===== config.mk =====
export PLATFORM = ihp-sg13g2
export DESIGN_NAME = uart_rx
export DESIGN_NICKNAME = d
export VERILOG_FILES = /design/src/rtl/uart_pkg.sv /design/src/rtl/uart_rx_sampler.sv /design/src/rtl/uart_rx.sv
export SDC_FILE = /design/constraint.sdc
export NUM_CORES = 1
export LEC_CHECK = 0
export BUFFER_PORTS_ARGS = -buffer_cell sg13g2_buf_4
export CORE_MARGIN = 35
export CORE_UTILIZATION = 50
export CTS_BUF_LIST = sg13g2_buf_4 sg13g2_buf_8 sg13g2_buf_16
export DETAILED_ROUTE_END_ITERATION = 12
export PLACE_DENSITY = 0.7
export SLEW_MARGIN = 20
export SYNTH_ARGS = -nofsm -noshare
export SYNTH_HDL_FRONTEND = slang
export SYNTH_SLANG_ARGS = --single-unit

===== constraint.sdc =====
create_clock -name CLK -period 2.7 [get_ports CLK]
set_clock_uncertainty 0.05 [all_clocks]
set_input_delay 0.27 -clock CLK [delete_from_list [all_inputs] [get_ports CLK]]
set_output_delay 0.27 -clock CLK [all_outputs]
set_load 0.01 [all_outputs]

===== src/rtl/uart_pkg.sv =====
// Shared UART definitions: receiver FSM states, parity-type encodings and the
// default data width used by the UART block.
package uart_pkg;

    localparam int DATA_WIDTH = 8;

    localparam logic PAR_EVEN = 1'b0;
    localparam logic PAR_ODD  = 1'b1;

    typedef enum logic [2:0] {
        IDLE   = 3'd0,
        START  = 3'd1,
        DATA   = 3'd2,
        PARITY = 3'd3,
        STOP   = 3'd4
    } uart_state_e;

endpackage


===== src/rtl/uart_rx_sampler.sv =====
// Per-bit edge counter and 3-sample majority voter for the UART receiver.
// The decision strobe fires on the cycle holding the third (mid-bit+1)
// sample, so the bit value registered by the caller is valid from edge
// PRESCALE/2+2 of the bit.
module uart_rx_sampler
    import uart_pkg::*;
#(
    parameter int PRESC_W = 6
) (
    input  logic               clk,
    input  logic               rst_n,
    input  logic               run,
    input  logic               rx_in,
    input  logic [PRESC_W-1:0] prescale,
    output logic               sample_valid,
    output logic               sample_bit,
    output logic               bit_end
);

    logic [PRESC_W-1:0] edge_cnt_q, edge_cnt_d;
    logic               s0_q, s0_d;
    logic               s1_q, s1_d;
    logic [PRESC_W-1:0] half;
    logic [PRESC_W-1:0] last;

    // Edge counter runs while a frame is active and clears whenever the
    // receiver is heading back to IDLE; the first two votes are captured here.
    always_comb begin
        half       = {1'b0, prescale[PRESC_W-1:1]};
        last       = prescale - PRESC_W'(1);
        edge_cnt_d = edge_cnt_q;
        s0_d       = s0_q;
        s1_d       = s1_q;
        if (!run) begin
            edge_cnt_d = '0;
        end else if (edge_cnt_q == last) begin
            edge_cnt_d = '0;
        end else begin
            edge_cnt_d = edge_cnt_q + PRESC_W'(1);
        end
        if (edge_cnt_q == half - PRESC_W'(1)) begin
            s0_d = rx_in;
        end
        if (edge_cnt_q == half) begin
            s1_d = rx_in;
        end
    end

    // Counter and vote registers.
    always_ff @(posedge clk) begin
        if (!rst_n) begin
            edge_cnt_q <= '0;
            s0_q       <= 1'b0;
            s1_q       <= 1'b0;
        end else begin
            edge_cnt_q <= edge_cnt_d;
            s0_q       <= s0_d;
            s1_q       <= s1_d;
        end
    end

    assign sample_valid = (edge_cnt_q == half + PRESC_W'(1));
    assign sample_bit   = (s0_q & s1_q) | (s0_q & rx_in) | (s1_q & rx_in);
    assign bit_end      = (edge_cnt_q == last);

endmodule


===== src/rtl/uart_rx.sv =====
// UART receiver: start detection, LSB-first data capture, optional parity
// check and stop-bit check. Results are reported with one-cycle pulses; the
// stop decision is taken at mid-stop so back-to-back frames are not missed.
module uart_rx
    import uart_pkg::*;
#(
    parameter int width   = DATA_WIDTH,
    parameter int PRESC_W = 6
) (
    input  logic               CLK,
    input  logic               RST,
    input  logic               RX_IN,
    input  logic               PAR_EN,
    input  logic               PAR_TYP,
    input  logic [PRESC_W-1:0] PRESCALE,
    output logic [width-1:0]   P_DATA,
    output logic               DATA_VALID,
    output logic               PAR_ERR,
    output logic               STP_ERR
);

    localparam int BIT_W = (width > 1) ? $clog2(width) : 1;

    uart_state_e        state_q, state_d;
    logic [BIT_W-1:0]   bit_cnt_q, bit_cnt_d;
    logic [width-1:0]   shift_q, shift_d;
    logic [width-1:0]   p_data_q, p_data_d;
    logic               data_valid_q, data_valid_d;
    logic               par_err_q, par_err_d;
    logic               stp_err_q, stp_err_d;
    logic               par_flag_q, par_flag_d;
    logic               par_en_q, par_en_d;
    logic               par_typ_q, par_typ_d;
    logic [PRESC_W-1:0] presc_q, presc_d;

    logic               run;
    logic [PRESC_W-1:0] presc_mux;
    logic               sample_valid;
    logic               sample_bit;
    logic               bit_end;
    logic               par_expect;

    // Before the frame configuration is latched, the live PRESCALE drives the counter.
    assign presc_mux = (state_q == IDLE) ? PRESCALE : presc_q;
    assign run       = (state_d != IDLE);

    uart_rx_sampler #(
        .PRESC_W (PRESC_W)
    ) u_sampler (
        .clk          (CLK),
        .rst_n        (RST),
        .run          (run),
        .rx_in        (RX_IN),
        .prescale     (presc_mux),
        .sample_valid (sample_valid),
        .sample_bit   (sample_bit),
        .bit_end      (bit_end)
    );

    // Next-state logic, bit capture, parity/stop checks and result pulses.
    always_comb begin
        state_d      = state_q;
        bit_cnt_d    = bit_cnt_q;
        shift_d      = shift_q;
        p_data_d     = p_data_q;
        data_valid_d = 1'b0;
        par_err_d    = 1'b0;
        stp_err_d    = 1'b0;
        par_flag_d   = par_flag_q;
        par_en_d     = par_en_q;
        par_typ_d    = par_typ_q;
        presc_d      = presc_q;
        par_expect   = (par_typ_q == PAR_ODD) ? ~(^shift_q) : (^shift_q);
        case (state_q)
            IDLE: begin
                if (!RX_IN) begin
                    state_d    = START;
                    par_en_d   = PAR_EN;
                    par_typ_d  = PAR_TYP;
                    presc_d    = PRESCALE;
                    bit_cnt_d  = '0;
                    par_flag_d = 1'b0;
                end
            end
            START: begin
                if (sample_valid && sample_bit) begin
                    state_d = IDLE;
                end else if (bit_end) begin
                    state_d = DATA;
                end
            end
            DATA: begin
                if (sample_valid) begin
                    shift_d = {sample_bit, shift_q[width-1:1]};
                end
                if (bit_end) begin
                    if (bit_cnt_q == BIT_W'(width - 1)) begin
                        bit_cnt_d = '0;
                        state_d   = par_en_q ? PARITY : STOP;
                    end else begin
                        bit_cnt_d = bit_cnt_q + BIT_W'(1);
                    end
                end
            end
            PARITY: begin
                if (sample_valid && (sample_bit != par_expect)) begin
                    par_flag_d = 1'b1;
                end
                if (bit_end) begin
                    state_d = STOP;
                end
            end
            STOP: begin
                if (sample_valid) begin
                    state_d = IDLE;
                    if (!sample_bit) begin
                        stp_err_d = 1'b1;
                        par_err_d = par_flag_q;
                    end else if (par_flag_q) begin
                        par_err_d = 1'b1;
                    end else begin
                        p_data_d     = shift_q;
                        data_valid_d = 1'b1;
                    end
                end
            end
            default: state_d = IDLE;
        endcase
    end

    // State, datapath and output registers.
    always_ff @(posedge CLK) begin
        if (!RST) begin
            state_q      <= IDLE;
            bit_cnt_q    <= '0;
            shift_q      <= '0;
            p_data_q     <= '0;
            data_valid_q <= 1'b0;
            par_err_q    <= 1'b0;
            stp_err_q    <= 1'b0;
            par_flag_q   <= 1'b0;
            par_en_q     <= 1'b0;
            par_typ_q    <= PAR_EVEN;
            presc_q      <= '0;
        end else begin
            state_q      <= state_d;
            bit_cnt_q    <= bit_cnt_d;
            shift_q      <= shift_d;
            p_data_q     <= p_data_d;
            data_valid_q <= data_valid_d;
            par_err_q    <= par_err_d;
            stp_err_q    <= stp_err_d;
            par_flag_q   <= par_flag_d;
            par_en_q     <= par_en_d;
            par_typ_q    <= par_typ_d;
            presc_q      <= presc_d;
        end
    end

    assign P_DATA     = p_data_q;
    assign DATA_VALID = data_valid_q;
    assign PAR_ERR    = par_err_q;
    assign STP_ERR    = stp_err_q;

endmodule

==> results.cfg <==
[layout]
antenna-diode-count = 0
drive_gt1_share_pct = 7.74
syn_to_final_growth_pct = 14.2
final_cell_mix = 42 x dfrbpq_1, 42 x tiehi, 39 x nand2_1
nNetsFinal = 446

[clock_network]
cts_resized = 0
hold_buffers = 0
clk_latency_ps = 230
cts.sinks = 42
clk_path_buf_depth = 2
cts_tree = built
cts_setup_buffers = 0
h-tree-depth = 3
root_buffer = buf_4
cts_buffers = 9
clk_pin_slew_ps = 50

[critical_path]
crit_path_top_delay_cell = a221oi_1
worstSetupPathType = register to register
crit_buf_inv = 1
critPathLaunchType = register
arrival_ps = 2330
slowest_delay_ps = 480
r2r_slack_ps = 410
path_delay_family = simple AND/OR/NAND/NOR gates
critPathCaptureType = register
cp_max_fo = 8
required_ps = 2730
crit_chain = buf_1 > nor3_2 > mux2_1 > nor4_1 > a221oi_1 > or3_1 > a221oi_1 > nor4_1

[route]
wl_metal2_um = 5150
dr_wl_metal3_um = 4260
drcViolationCount = 0
routed-wl-metal4_um = 289
top_layer = Metal4
wl_um = 9700
ant_nets = 0
wl_per_cell_um = 22.1
avgViaCountPerCell = 5.94
dr.pass1.iters = 4
num_vias = 2607
dr.first_iter.drc_count = 130

[die]
placeableCoreArea_um2 = 10100
taps = 0
chipWidth_um = 173
dieArea_um2 = 30000
die_h_um = 173
start_util_pct = 52.6
rows = 26
ioPinCount = 22

[placed_design]
place_congestion = 0.476
io_buffers = 21
hpwl_um = 7620

[job]
max_cap_viol_count = 0

[timing]
drv_fanout = 0
worst_pin_slew_ps = 533
max_clock_freq_ghz = 0.436
setup_violations = 0
final.setup.tns_ps = 0
max_slew_margin_pct = 78.7
final_hold_viol_count = 0
drv_slew = 0
min_period_ps = 2290
period_share_pct = 85.0
timing.hold.ws_ps = 164
rsz0062_at_grt = false

[grt]
grt_pass1_vias = 2600
grt_pass1_wl_um = 15800
track_usage_pct = 4.41
grt_overflow = 0
grt_max_degree = 9
antenna_found_initial = 0

[pwr]
peakVddDrop_v = 0.00434
p_leak_nw = 273
p_per_area_nw_per_um2 = 223

[logic_synthesis]
syn_area_per_cell_um2 = 14.8
ys.flop_type = dfrbpq_1
ys_types = 33
yosys_warnings = 1
synth-seq-area-share_pct = 38.7
synth-seq-cells = 42
synth_area_um2 = 5310
synthCells = 358

[outcome]
status = completed

[worst_hold_path]
hp-class = input pin to register
-- through the flow --
stage / std cells / cell area [µm²] / power, W / setup WS (ps) / util [%]
after floorplan: 399 / 5610 / 0.00104 / 768 / -
after global placement: 424 / 5900 / 0.00108 / 497 / 58.5
after detailed placement: 424 / 5900 / 0.00108 / 427 / 58.5
after CTS: 439 / 6070 / 0.00136 / 418 / 60.1
after global routing: 439 / 6070 / 0.00141 / 262 / 60.1
final: 439 / 6070 / 0.00136 / 405 / 60.1
-- report_power, final --
group	switching [W]	internal, W
registers	0.0000100	0.000858
logic	0.000118	0.0000881
clock network	0.000151	0.000129
total	0.000280	0.00108
-- tightest hold or removal path: cells and delay by family --
family / cells / cell delay, ps
AO/OA/AOI/OAI: 1 / 50
buffers and inverters: 1 / 70
AND/OR/NAND/NOR: 1 / 30
-- area by class of cell --
class | count | area (µm²)
fill | 563 | 4030
multi-input combinational | 277 | 2960
sequential | 42 | 2060
timing repair buffer | 48 | 501
tie | 42 | 305
clock buffer | 9 | 131
inverter | 15 | 81.6
clock inverter | 6 | 32.7
-- per-layer routing --
layer | global-route usage, % | vias up
Metal1 | - | 1382
Metal3 | 7.10 | 50
Metal2 | 10.9 | 1175
Metal5 | 0 | -
Metal4 | 0.0287 | 0
-- path summary, 6_finish.rpt --
path                                       from                                  to  depth (start not counted)
max                       state_q[2]$_SDFF_PN0_  u_sampler.edge_cnt_q[2]$_SDFF_PP0_                          8
min                                 PRESCALE[5]             presc_q[5]$_SDFFE_PN0P_                          3
min reg2reg  u_sampler.edge_cnt_q[0]$_SDFF_PP0_  u_sampler.edge_cnt_q[0]$_SDFF_PP0_                          1
max reg2reg               state_q[2]$_SDFF_PN0_  u_sampler.edge_cnt_q[2]$_SDFF_PP0_                          8
-- sequential cells by signal, indices dropped and copies added (netlist names), 3 cells and up --
| name | cells |
|---|---|
| shift_q | 8 |
| P_DATA | 8 |
| state_q | 3 |
| bit_cnt_q | 3 |
| presc_q | 6 |
| u_sampler.edge_cnt_q | 6 |
-- synth_stat cells, types with 5 or more instances --
cell       n  area, µm²
a221oi_1   8        116
mux2_1    24        435
nor2_1    18        131
nand4_1    9       98.0
nor2b_1   18        163
a21oi_1   25        227
and2_1    25        227
nand3_1    7       63.5
dfrbpq_1  42       2060
nand2_1   39        283
nor3_1     5       45.4
o21ai_1   14        127
a21o_1     5       63.5
or2_1      5       45.4
nand2b_1  17        154
nor4_1    15        163
buf_1     18        131
xnor2_1   19        276
inv_1     15       81.6
-- cells by family (layout without fill, tap and decap cells) --
group	Yosys count	after routing	synth area share [%]
AOI/OAI and AO/OA	56	56	10.9
other	1	42	0.137
and+or+nand+nor	173	173	30.0
DFF	42	42	38.7
buffers and inverters	38	78	5.43
muxes	25	25	8.57
xor gates and xnor gates	23	23	6.28
Power figures use the tool's default switching activity.
